==> config.mk <==
export PLATFORM = asap7
export DESIGN_NAME = bcdtime_set_ctl
export DESIGN_NICKNAME = d
export VERILOG_FILES = /design/src/rtl/bcdtime_set_ctl.sv
export SDC_FILE = /design/constraint.sdc
export NUM_CORES = 1
export LEC_CHECK = 0
export BUFFER_PORTS_ARGS = -buffer_cell BUFx4_ASAP7_75t_R
export CELL_PAD_IN_SITES_DETAIL_PLACEMENT = 1
export CELL_PAD_IN_SITES_GLOBAL_PLACEMENT = 1
export CORE_MARGIN = 1
export CORE_UTILIZATION = 39
export CORNER = BC
export DETAILED_ROUTE_END_ITERATION = 16
export GPL_TIMING_DRIVEN = 0
export PLACE_DENSITY = 0.93
export SYNTH_ARGS = -nofsm -noshare
export SYNTH_HDL_FRONTEND = slang
export SYNTH_SLANG_ARGS = --single-unit
export TNS_END_PERCENT = 10
==> constraint.sdc <==
# times in ps, capacitances in fF
create_clock -name clk -period 300 [get_ports clk]
set_clock_uncertainty 10 [all_clocks]
set_input_delay 30 -clock clk [delete_from_list [all_inputs] [get_ports clk]]
set_output_delay 30 -clock clk [all_outputs]
set_load 10 [all_outputs]
==> src/rtl/bcdtime_set_ctl.sv <==
// Time-set sequencer for the bcdtime counter: arbitrates two requesters, validates the
// requested BCD time and applies it on the next 1 PPS strobe, then answers with ack or nak.

package bcdtime_pkg;

    typedef struct packed {
        logic [3:0] t_10h;
        logic [3:0] t_1h;
        logic [3:0] t_10m;
        logic [3:0] t_1m;
        logic [3:0] t_10s;
        logic [3:0] t_1s;
        logic [3:0] t_100ms;
        logic [3:0] t_10ms;
        logic [3:0] t_1ms;
    } time_t;

endpackage

module bcdtime_set_ctl
    import bcdtime_pkg::*;
#(
    parameter int unsigned TIMEOUT_MS = 2000,
    parameter bit          ARB_RR     = 1'b0
) (
    input  logic       clk,
    input  logic       rst,
    input  logic       tsc_1pps,
    input  logic       tsc_1ppms,
    input  logic [1:0] req,
    input  time_t      req_time0,
    input  time_t      req_time1,
    output logic [1:0] ack,
    output logic [1:0] nak,
    output logic [1:0] nak_code,
    output logic       busy,
    output logic       set,
    output time_t      set_time
);

    localparam logic [15:0] TIMEOUT_CNT = 16'(TIMEOUT_MS);
    localparam logic [1:0]  CODE_BCD    = 2'd1;
    localparam logic [1:0]  CODE_TMO    = 2'd2;

    typedef enum logic [2:0] {
        S_IDLE,
        S_CHECK,
        S_WAIT_PPS,
        S_RESP,
        S_WAIT_REL
    } state_e;

    state_e      state_q, state_d;
    logic        grant_q, grant_d;
    logic        rr_q, rr_d;
    time_t       set_time_q, set_time_d;
    logic [15:0] to_cnt_q, to_cnt_d;
    logic [1:0]  ack_q, ack_d;
    logic [1:0]  nak_q, nak_d;
    logic [1:0]  nak_code_q, nak_code_d;

    logic [15:0] to_cnt_inc;
    logic        time_ok;

    function automatic logic bcd_time_valid(input time_t t);
        logic digits_ok;
        logic range_ok;
        digits_ok = (t.t_10h <= 4'd9) && (t.t_1h <= 4'd9) && (t.t_10m <= 4'd9) &&
                    (t.t_1m <= 4'd9) && (t.t_10s <= 4'd9) && (t.t_1s <= 4'd9) &&
                    (t.t_100ms <= 4'd9) && (t.t_10ms <= 4'd9) && (t.t_1ms <= 4'd9);
        range_ok  = (t.t_10s <= 4'd5) && (t.t_10m <= 4'd5) && (t.t_10h <= 4'd2) &&
                    !((t.t_10h == 4'd2) && (t.t_1h > 4'd3));
        return digits_ok && range_ok;
    endfunction

    assign time_ok    = bcd_time_valid(set_time_q);
    // Saturate rather than wrap so a very late pps can never look like a fresh count.
    assign to_cnt_inc = (to_cnt_q == 16'hFFFF) ? to_cnt_q : to_cnt_q + 16'd1;

    always_comb begin
        // NOTE: every combinational output gets a default first so no path leaves it unassigned (no latches).
        state_d    = state_q;
        grant_d    = grant_q;
        rr_d       = rr_q;
        set_time_d = set_time_q;
        to_cnt_d   = to_cnt_q;
        ack_d      = 2'b00;
        nak_d      = 2'b00;
        nak_code_d = 2'd0;

        case (state_q)
            S_IDLE: begin
                if (|req) begin
                    if (req == 2'b11) grant_d = ARB_RR ? ~rr_q : 1'b0;
                    else              grant_d = req[1];
                    set_time_d         = grant_d ? req_time1 : req_time0;
                    set_time_d.t_100ms = 4'd0;
                    set_time_d.t_10ms  = 4'd0;
                    set_time_d.t_1ms   = 4'd0;
                    state_d            = S_CHECK;
                end
            end
            S_CHECK: begin
                if (time_ok) begin
                    to_cnt_d = 16'd0;
                    state_d  = S_WAIT_PPS;
                end else begin
                    nak_d[grant_q] = 1'b1;
                    nak_code_d     = CODE_BCD;
                    state_d        = S_RESP;
                end
            end
            S_WAIT_PPS: begin
                // The pps takes precedence over both a cancel and the final ms strobe.
                if (tsc_1pps) begin
                    ack_d[grant_q] = 1'b1;
                    state_d        = S_RESP;
                end else if (!req[grant_q]) begin
                    state_d = S_IDLE;
                end else if (tsc_1ppms) begin
                    to_cnt_d = to_cnt_inc;
                    if (to_cnt_inc >= TIMEOUT_CNT) begin
                        nak_d[grant_q] = 1'b1;
                        nak_code_d     = CODE_TMO;
                        state_d        = S_RESP;
                    end
                end
            end
            S_RESP: begin
                rr_d    = grant_q;
                state_d = S_WAIT_REL;
            end
            S_WAIT_REL: begin
                if (!req[grant_q]) state_d = S_IDLE;
            end
            default: state_d = S_IDLE;
        endcase
    end

    always_ff @(posedge clk or posedge rst) begin
        if (rst) begin
            state_q    <= S_IDLE;
            grant_q    <= 1'b0;
            rr_q       <= 1'b0;
            set_time_q <= '0;
            to_cnt_q   <= 16'd0;
            ack_q      <= 2'b00;
            nak_q      <= 2'b00;
            nak_code_q <= 2'd0;
        end else begin
            // NOTE: non-blocking assignments so every register samples the pre-edge values.
            state_q    <= state_d;
            grant_q    <= grant_d;
            rr_q       <= rr_d;
            set_time_q <= set_time_d;
            to_cnt_q   <= to_cnt_d;
            ack_q      <= ack_d;
            nak_q      <= nak_d;
            nak_code_q <= nak_code_d;
        end
    end

    // set is combinational so it coincides with the pps cycle that bcdtime acts on.
    assign set      = (state_q == S_WAIT_PPS) && tsc_1pps;
    assign set_time = set_time_q;
    assign busy     = (state_q != S_IDLE);
    assign ack      = ack_q;
    assign nak      = nak_q;
    assign nak_code = nak_code_q;

endmodule

==> summary.txt, run 1 <==
Hold path
  – Hold depth: 3
  – Worst hold path class: in2reg
  – Hold Startpoint: tsc_1pps
  – Worst Hold End: ack[0]

Power
  – Leak Pwr: around 32 nW
  – VDD IR max: 6.59 mV
  – Pwr dens: about 26000 nW/µm²
  – PnR Total Power: 1.55 mW

Global route
  – GRT Total Usage: under 10%
  – Largest net degree at the start of global routing: 23
  – Most Crowded Layer GR: M3
  – First-pass GRT wire length: about 1.8 mm
  – M2 usage: 15.9%
  – GRT M3 Usage: 18.8%
  – Number of global-route vias before repair: approximately 3800
  – Grt M4 use: 5.30%
  – GRT Residual Overflow: 0

STA
  – WHS: 3.70 ps
  – Worst setup margin: 44.9 ps
  – Slew Viols, Final: 0
  – # setup viols final: 0
  – FMAX: between 3 and 4 GHz
  – TNS Setup: 0 ps
  – Relative slew margins: 60.9%
  – Fin crit period: 255 ps
  – Final Hold Fails: 0
  – RSZ-0062 raised after global routing: false
  – Part of the cycle the worst path needs: 85.0%
  – Worst Tran Pin Value: 125 ps

Run
  – Max cap viols: 0

Logic synthesis
  – Seq cells post-synth: 50
  – Asr flop ratio synth: 100%
  – Top_reg_cell synth: DFFASRHQNx1
  – Library cells used by synthesis: 38
  – Yosys warns: 1
  – Synthesized cell area: 45.4 µm²
  – Cells after synthesis: about 350
  – Syn Area/Cell: 0.129 µm²
  – Post-synthesis sequential area ratio: 41.7%

CTS
  – Root buffer cell: BUFx4
  – CTS Buffer Depth: 2
  – CTS tree: done
  – H-tree lvl count: 2
  – Clock slew seen by the registers of the worst setup and hold paths: 21 ps
  – Worst-skew pair later-pin latency: 44 ps
  – TritonCTS buffer count: 5
  – # resized after CTS: 0
  – Total clock sinks: 50

Critical path
  – Crit end category: flip-flop
  – Critical path class: reg2reg
  – Critical Path Max Stage Delay: 57 ps
  – Flop-to-flop setup slack: ~45 ps
  – Worst r2r src: to_cnt_q[4]
  – WP data arrival: 275 ps
  – Worst path bufs/invs: 1
  – CP max-delay cell: DFFASRHQNx1
  – Reg2reg end: nak[0]
  – Delay-heaviest family, CP: simple AND/OR/NAND/NOR gates
  – CP cell instances: OR5x2 > OR3x1 > BUFx6f > OA211x2 > XOR2x2 > OA21x2 > OAI22x1
  – Worst r2r path cells: 7
  – CP Launch Type: flip-flop
  – CP required: 320 ps
  – Crit Path Max Fanout: 10

Floorplanning
  – Initial Util: 40.1%
  – DIE HEIGHT: around 13 µm
  – Num rows: 39
  – I/O pin cnt: ~120
  – Die W: 12.8 µm
  – Core Area: 113 µm²
  – Die area: approximately 160 µm²

Route
  – Drt total wl: 1.12 mm
  – Wirelength per Cell: 1.91 µm
  – Vias post-DR: approximately 3700
  – DRT iter0 DRCs: 69
  – Via density: approximately 6.4
  – DRT Pass-1 Iters: 3
  – Remaining DRCs: 0
  – Antenna Nets Post-Route: 0

Placement
  – GP Congestion: 0.551
  – Buffers on Ports: 85
  – Pre-CTS setup slack: between 40 and 50 ps
  – Detailed placer's ending HPWL: around 900 µm

Layout
  – Area delta synth->final: 33.3%
  – Antenna cells: 0
  – Fillcell total: 844
  – Fraction of layout cells with a size suffix above 1: 36.7%
  – Final nets: slightly below 600

Run status
  – Status: finished, final reports clean
-- worst max-delay path by stage --
stage / from / end / slack [ps] / depth (start not counted)
global route: to_cnt_q[4] / nak[1] / 40 / 7
finish: to_cnt_q[4] / nak[0] / 45 / 7
detailed placement: to_cnt_q[4] / nak[0] / 47 / 7
global placement: to_cnt_q[4] / nak[0] / 49 / 7
floorplan: to_cnt_q[0] / nak[0] / 60 / 7
CTS: to_cnt_q[4] / nak[0] / 45 / 7
-- flip-flops by register name, indices dropped and copies added (netlist names) --
name	flops
ack	2
state_q	3
nak	2
grant_q	1
set_time	24
to_cnt_q	16
nak_code	2
-- worst reg2reg max path, stage by stage, from the launching register on --
cell	delay, ps
DFFASRHQNx1	57
OR5x2	48
OR3x1	25
BUFx6f	17
OA211x2	28
XOR2x2	20
OA21x2	24
OAI22x1	15
-- routing by layer --
metal | vias to the layer above | wire [µm]
M7 | - | 0
M6 | 0 | 0
M5 | 0 | 30
M4 | 43 | 162
M3 | 257 | 581
M2 | 1995 | 347
M1 | 1433 | -
-- final cells by class --
| type | count | area [µm²] | share of cell area (%) |
|---|---|---|---|
| plain buffers | 32 | 2.42 | 4.00 |
| clock buffers | 8 | 0.991 | 1.64 |
| inverters | 51 | 2.23 | 3.68 |
| multi-input cells | 217 | 21.7 | 35.9 |
| flip-flops and latches | 50 | 19.0 | 31.3 |
| well taps | 78 | 2.27 | 3.76 |
| tie cells | 62 | 2.71 | 4.48 |
| repair buffers | 89 | 9.23 | 15.2 |
-- cell usage after synthesis, drive strengths merged (3+ instances only) --
cell type | number | area (µm²)
OR3 | 8 | 0.744
DFFASRHQN | 50 | 19.0
AND4 | 3 | 0.306
NAND2 | 29 | 2.54
OR4 | 4 | 0.423
AND2 | 6 | 0.525
AOI21 | 4 | 0.467
AO32 | 3 | 0.350
OR2 | 5 | 0.467
AO21 | 40 | 3.50
OAI21 | 7 | 0.816
BUF | 32 | 2.42
INV | 51 | 2.23
OR5 | 4 | 0.481
OA21 | 35 | 3.57
OAI22 | 5 | 0.729
OA211 | 4 | 0.467
AND5 | 4 | 0.467
NOR2 | 10 | 0.875
AND3 | 32 | 2.80
-- power by group --
part / internal (mW) / leakage [nW] / switching [mW]
clock network: 0.0818 / 0.805 / 0.0800
registers: 0.349 / 5.62 / 0.0917
logic: 0.383 / 25.6 / 0.566
-- stage by stage --
| step | util (%) | instances | instance area, µm² |
|---|---|---|---|
| 2_1_floorplan | - | 412 | 48.1 |
| 3_3_place_gp | 52.1 | 575 | 59.0 |
| 3_5_place_dp | 52.5 | 577 | 59.4 |
| 4_1_cts | 53.5 | 587 | 60.6 |
| 5_1_grt | 53.5 | 587 | 60.6 |
| 6_report | 53.5 | 587 | 60.6 |
-- cell usage in the layout (no fill, tap or decap), types with 2 or more instances in the layout --
master | netlist | routed
NAND2x1 | 29 | 29
AO22x1 | 2 | 2
AO32x1 | 3 | 3
OAI22x1 | 5 | 5
OAI21x1 | 7 | 7
OR4x1 | 3 | 3
AOI211x1 | 2 | 2
BUFx2 | 30 | 33
AND3x1 | 32 | 32
OR3x1 | 7 | 7
TIEHIx1 | 1 | 50
AO21x1 | 40 | 40
TIELOx1 | 1 | 12
OR5x1 | 3 | 3
XNOR2x2 | 2 | 2
AND5x1 | 4 | 4
INVx1 | 51 | 51
AOI21x1 | 4 | 4
OA211x2 | 4 | 4
NOR2x1 | 10 | 10
OA21x2 | 35 | 35
OR2x2 | 4 | 4
DFFASRHQNx1 | 50 | 50
BUFx6f | 1 | 2
AND2x2 | 6 | 6
AND4x1 | 3 | 3
BUFx4 | 0 | 90
AO221x1 | 2 | 2
-- kinds of logic (layout without fill, tap and decap cells) --
kind of cell              count (synthesis)  in the layout  share of synthesized area, %
AOI/OAI and AO/OA                       107            107                          24.9
xor gates and xnor gates                  3              3                          1.06
buffers and inverters                    83            180                          10.2
DFF                                      50             50                          41.7
other                                     2             62                         0.193
and+or+nand+nor                         107            107                          21.9
-- repair_timing --
item                                   in CTS  in global routing
endpoints found under the hold margin       4                  0
hold buffers                                2                  0
setup endpoints to repair                   0                  0
setup buffers                               0                  0
Power figures use the tool's default switching activity.
==> run 2, diff against run 1 <==
MAX_ROUTING_LAYER = M5   (was unset)
==> summary.txt, run 2 (synthesis gave the netlist of run 1 again) <==
Run status
  – Status: finished, final reports clean

Layout
  – Fraction of layout cells with a size suffix above 1: 36.7% (unchanged)
  – Fillcell total: 844 (unchanged)
  – Max FFs per register: 24 (unchanged)
  – Area delta synth->final: 33.3% (unchanged)
  – Antenna cells: 0 (unchanged)
  – Commonest cells after routing, fill and taps aside: BUFx4, INVx1, DFFASRHQNx1, TIEHIx1, AO21x1
  – Post-route insts no fill: 587 (unchanged)
  – Leading cell type in the layout, fill and taps excluded: BUFx4
  – Area of the multi-input gates: 21.7 µm² (unchanged)
  – Final nets: 586 (unchanged)
  – Post-route cell area: 60.6 µm² (unchanged)
  – FF/Latch Area: 19.0 µm² (unchanged)

Global route
  – Grt M4 use: 4.13% (-1.2 points)
  – First-pass GRT wire length: 1.82 mm (-0.38%)
  – M2 usage: 16.9% (+0.95 points)
  – GRT Residual Overflow: 0 (unchanged)
  – GRT Total Usage: 11.1% (+2.6 points)
  – GRT M3 Usage: 18.6% (-0.15 points)
  – Number of global-route vias before repair: 3830 (+0.60%)
  – Largest net degree at the start of global routing: 23 (unchanged)
  – Most Crowded Layer GR: M3

Hold path
  – Worst hold path class: in2reg
  – Hold Startpoint: tsc_1pps
  – Hold depth: 3 (unchanged)

CTS
  – Post-CTS Setup Bufs: 0 (unchanged)
  – Clock slew seen by the registers of the worst setup and hold paths: 21 ps (about the same)
  – Root buffer cell: BUFx4
  – TritonCTS buffer count: 5 (unchanged)
  – Total clock sinks: 50 (unchanged)
  – H-tree lvl count: 2 (unchanged)
  – CTS tree: done
  – Worst-skew pair later-pin latency: 44 ps (about the same)
  – CTS Buffer Depth: 2 (unchanged)

Floorplanning
  – DIE HEIGHT: 12.8 µm (unchanged)
  – Initial Util: 40.1% (unchanged)
  – Die W: 12.8 µm (unchanged)
  – I/O pin cnt: 122 (unchanged)
  – Die area: 164 µm² (unchanged)
  – Core Area: 113 µm² (unchanged)
  – Num rows: 39 (unchanged)

Power
  – Pwr dens: 25600 nW/µm² (about the same)
  – Flop pwr share: 28.4% (about the same)
  – Sw frac: 47.6% (about the same)
  – NetSw: 0.738 mW (+0.13%)
  – Clock power frac: 10.4% (about the same)
  – PnR Total Power: 1.55 mW (about the same)
  – VDD IR max: 6.60 mV (+0.16%)
  – Part of the power in combinational logic: 61.2% (about the same)
  – P_int: 0.814 mW (about the same)
  – Leak Pwr: 32.0 nW (unchanged)

Critical path
  – Crit. Startpoint: to_cnt_q[4]
  – Critical path class: reg2reg
  – Crit Path Max Fanout: 10 (unchanged)
  – Worst r2r path cells: 7 (unchanged)
  – Crit end category: flip-flop
  – Flop-to-flop setup slack: 45 ps (about the same)
  – CP Launch Type: flip-flop
  – WP data arrival: 276 ps (about the same)
  – Worst r2r src: to_cnt_q[4]
  – CP required: 321 ps (about the same)

STA
  – Fin crit period: 255 ps (-0.159 ps)
  – Final Hold Fails: 0 (unchanged)
  – FMAX: 3.92 GHz (about the same)
  – TNS Setup: 0 ps (unchanged)
  – Slew Viols, Final: 0 (unchanged)
  – RSZ-0062 raised after global routing: false
  – Part of the cycle the worst path needs: 85.0% (about the same)
  – WHS: 3.52 ps (-0.180 ps)
  – Relative slew margins: 60.6% (-0.27 points)
  – # setup viols final: 0 (unchanged)
  – Worst Tran Pin Value: 126 ps (+0.875 ps)

Placement
  – GP Congestion: 0.594 (+7.7%)
  – Buffers on Ports: 85 (unchanged)
  – Post-DP Area: 59.4 µm² (unchanged)
  – Detailed placer's ending HPWL: 911 µm (unchanged)
  – DP Cell Count: 577 (unchanged)

Route
  – Antenna Nets Post-Route: 0 (unchanged)
  – Wirelength per Cell: 1.92 µm (+0.27%)
  – DRT iter0 DRCs: 65 (-5.8%)
  – Drt total wl: 1.13 mm (+0.27%)
  – Remaining DRCs: 0 (unchanged)
  – Vias post-DR: 3705 (-0.62%)
  – DRT Pass-1 Iters: 3 (unchanged)
  – Via density: 6.31 (-0.62%)

Run
  – Max cap viols: 0 (unchanged)
-- run 2: cell counts in the layout (fill, tap and decap cells not counted) --
Identical to the previous run, type by type.
-- run 2: through the flow --
stage | util, % | setup WS [ps]
2_1_floorplan | - | 60.2
3_3_place_gp | 52.1 | 49.3
3_5_place_dp | 52.5 | 47.2
4_1_cts | 53.5 | 44.8
5_1_grt | 53.5 | 39.4
6_report | 53.5 | 45.1
-- run 2: path summary, 6_finish.rpt --
path | end
worst max-delay path | nak[0]
worst min-delay path | ack[0]
worst max register to register | nak[0]
worst min register to register | to_cnt_q[0]
max in group asynchronous | set_time[26]
min in group asynchronous | set_time[12]
-- run 2: repair_timing --
item,in CTS,in global routing
hold buffers,2,0
endpoints found under the hold margin,4,0
gates resized for setup,0,0
-- run 2: power groups by stage --
stage	Clock (mW)	Sequential, mW	Combinational, mW
6_report	0.162	0.441	0.950
5_1_grt	0.170	0.446	0.982
4_1_cts	0.163	0.441	0.954
3_5_place_dp	0	0.447	0.949
3_3_place_gp	0	0.444	0.937
2_1_floorplan	0	0.431	0.739
-- run 2: routing by layer --
| layer | vias to the layer above | routed length, µm | part of all wire, % |
|---|---|---|---|
| M5 | 0 | 36 | 3.2 |
| M2 | 1974 | 378 | 34 |
| M6 | 0 | 0 | 0 |
| M1 | 1433 | - | - |
| M3 | 255 | 580 | 52 |
| M4 | 43 | 129 | 11 |
| M7 | - | 0 | 0 |
-- run 2: critical path: stages (launching register included) --
cell and delay [ps]:
DFFASRHQNx1 57, OR5x2 47, OR3x1 25, BUFx6f 17, OA211x2 27, XOR2x2 20
OA21x2 24, OAI22x1 14
-- run 2: final cells by class --
class	instances	share of cell area [%]
Timing Repair Buffer	89	15.2
Tie cell	62	4.48
Sequential cell	50	31.3
Clock buffer	8	1.64
Buffer	32	4.00
Inverter	51	3.68
Tap cell	78	3.76
Multi-Input combinational cell	217	35.9
==> run 3, diff against run 2 <==
clock period = 240 ps   (was 300 ps; I/O delays follow)
==> summary.txt, run 3 (synthesis gave the netlist of run 1 again) <==
Critical path
  – Crit. Startpoint: set_time[19]
  – Flop-to-flop setup slack: 5 ps (-40 ps)
  – Worst r2r path cells: 7 (unchanged)
  – Crit end category: flip-flop
  – Worst Setup EP: to_cnt_q[3]
  – Crit Path Max Fanout: 10 (unchanged)
  – CP Launch Type: flip-flop
  – WP data arrival: 255 ps (-20 ps)
  – Worst r2r src: set_time[19]
  – Reg2reg end: to_cnt_q[3]
  – CP required: 260 ps (-60 ps)
  – Critical path class: reg2reg

STA
  – WHS: 0.269 ps (-3.25 ps)
  – Slew Viols, Final: 0 (unchanged)
  – Relative slew margins: 60.1% (-0.51 points)
  – TNS Setup: 0 ps (unchanged)
  – FMAX: 4.25 GHz (+8.4%)
  – RSZ-0062 raised after global routing: false
  – Worst setup margin: 4.89 ps (-40.2 ps)
  – Fin crit period: 235 ps (-19.8 ps)
  – # setup viols final: 0 (unchanged)
  – Final Hold Fails: 0 (unchanged)
  – Part of the cycle the worst path needs: 98.0% (+13 points)
  – Worst Tran Pin Value: 128 ps (+1.63 ps)

CTS
  – Worst-skew pair later-pin latency: 44 ps (about the same)
  – TritonCTS buffer count: 5 (unchanged)
  – Total clock sinks: 50 (unchanged)
  – H-tree lvl count: 2 (unchanged)
  – CTS tree: done
  – Root buffer cell: BUFx4
  – CTS Buffer Depth: 2 (unchanged)
  – Clock slew seen by the registers of the worst setup and hold paths: 22 ps (about the same)

Layout
  – Commonest cells after routing, fill and taps aside: BUFx4, INVx1, DFFASRHQNx1, TIEHIx1, AO21x1
  – Fraction of layout cells with a size suffix above 1: 40.1% (+3.4 points)
  – Area of the multi-input gates: 21.8 µm² (+0.40%)
  – Final nets: 615 (+4.9%)
  – Post-route cell area: 63.1 µm² (+4.2%)
  – FF/Latch Area: 19.0 µm² (unchanged)
  – Antenna cells: 0 (unchanged)
  – Area delta synth->final: 38.9%
  – Post-route insts no fill: 616 (+4.9%)
  – Leading cell type in the layout, fill and taps excluded: BUFx4
  – Max FFs per register: 24 (unchanged)
  – Fillcell total: 849 (+0.59%)

Route
  – Remaining DRCs: 0 (unchanged)
  – DRT Pass-1 Iters: 4 (+1)
  – DRT iter0 DRCs: 93 (+43%)
  – Via density: 6.45 (+2.1%)
  – Drt total wl: 1.29 mm (+15%)
  – Vias post-DR: 3971 (+7.2%)
  – Antenna Nets Post-Route: 0 (unchanged)
  – Wirelength per Cell: 2.09 µm (+9.2%)

Run
  – Max cap viols: 0 (unchanged)

Placement
  – Buffers on Ports: 85 (unchanged)
  – Post-DP Area: 59.4 µm² (unchanged)
  – GP Congestion: 0.594 (unchanged)
  – Pre-CTS setup slack: -12.8 ps (-60.0 ps)
  – Detailed placer's ending HPWL: 911 µm (unchanged)
  – DP Cell Count: 577 (unchanged)

Floorplanning
  – Initial Util: 40.1% (unchanged)
  – Die area: 164 µm² (unchanged)
  – DIE HEIGHT: 12.8 µm (unchanged)
  – Die W: 12.8 µm (unchanged)
  – I/O pin cnt: 122 (unchanged)
  – Num rows: 39 (unchanged)
  – Core Area: 113 µm² (unchanged)

Global route
  – M2 usage: 17.3% (+0.41 points)
  – GRT Total Usage: 11.4% (+0.25 points)
  – Most Crowded Layer GR: M3
  – GRT M3 Usage: 19.1% (+0.47 points)
  – Number of global-route vias before repair: 3914 (+2.2%)
  – Largest net degree at the start of global routing: 23 (unchanged)
  – Grt M4 use: 4.15% (+0.024 points)
  – First-pass GRT wire length: 1.86 mm (+2.3%)
  – GRT Residual Overflow: 0 (unchanged)

Run status
  – Status: finished, final reports clean

Hold path
  – Worst hold path class: in2reg
  – Hold Startpoint: req_time0[30]

Power
  – VDD IR max: 8.13 mV (+23%)
  – Pwr dens: 31500 nW/µm² (+23%)
  – Leak Pwr: 35.6 nW (+11%)
==> run 3: worst max-delay path, stage by stage, from the launching register on <==
cell and delay, ps:
DFFASRHQNx1 54, AND4x1 29, OA211x2 21, AO21x1 13, BUFx3 20, AND5x1 33
XNOR2x2 23, OA21x2 16
==> run 3: how the worst min path moves through the flow <==
stage               cells past startpoint           end  slack (ps)
finish                                  3  set_time[30]         0.3
global route                            3  set_time[23]         0.4
CTS                                     3  set_time[15]         0.2
detailed placement                      2        ack[0]          34
global placement                        2        ack[1]          34
floorplan                               1        ack[0]          13
==> run 3: metal layers <==
metal / wire length, µm / share of wire, % / vias up
M7: 0 / 0 / -
M6: 0 / 0 / 0
M5: 38 / 2.9 / 0
M4: 143 / 11 / 49
M3: 684 / 53 / 262
M2: 422 / 33 / 2169
M1: - / - / 1491
==> run 3: repair_timing <==
action / in CTS / in global routing
setup endpoints to repair: 5 / 9
setup buffers: 10 / 12
pin swaps: 1 / 2
hold buffers: 3 / 6
endpoints found under the hold margin: 4 / 6
resized for setup: 0 / 2
==> run 3: report_power, final <==
group | leakage (nW) | total [mW] | internal [mW] | switching [mW]
logic | 29.2 | 1.24 | 0.507 | 0.736
registers | 5.62 | 0.541 | 0.436 | 0.106
clock network | 0.805 | 0.203 | 0.102 | 0.101
==> run 3: metrics by stage <==
| stage | power [mW] | utilization (%) |
|---|---|---|
| finish | 1.99 | 55.8 |
| global route | 2.04 | 55.8 |
| CTS | 1.97 | 54.3 |
| detailed placement | 1.75 | 52.5 |
| global placement | 1.73 | 52.1 |
| floorplan | 1.46 | - |
==> run 3: layout make-up <==
cell class	count	area share (%)
Multi-Input combinational cell	217	34.6
Buffer	32	3.86
Inverter	51	3.54
Clock buffer	8	1.57
Tap cell	78	3.61
Timing Repair Buffer	118	18.5
Tie cell	62	4.30
Sequential cell	50	30.0
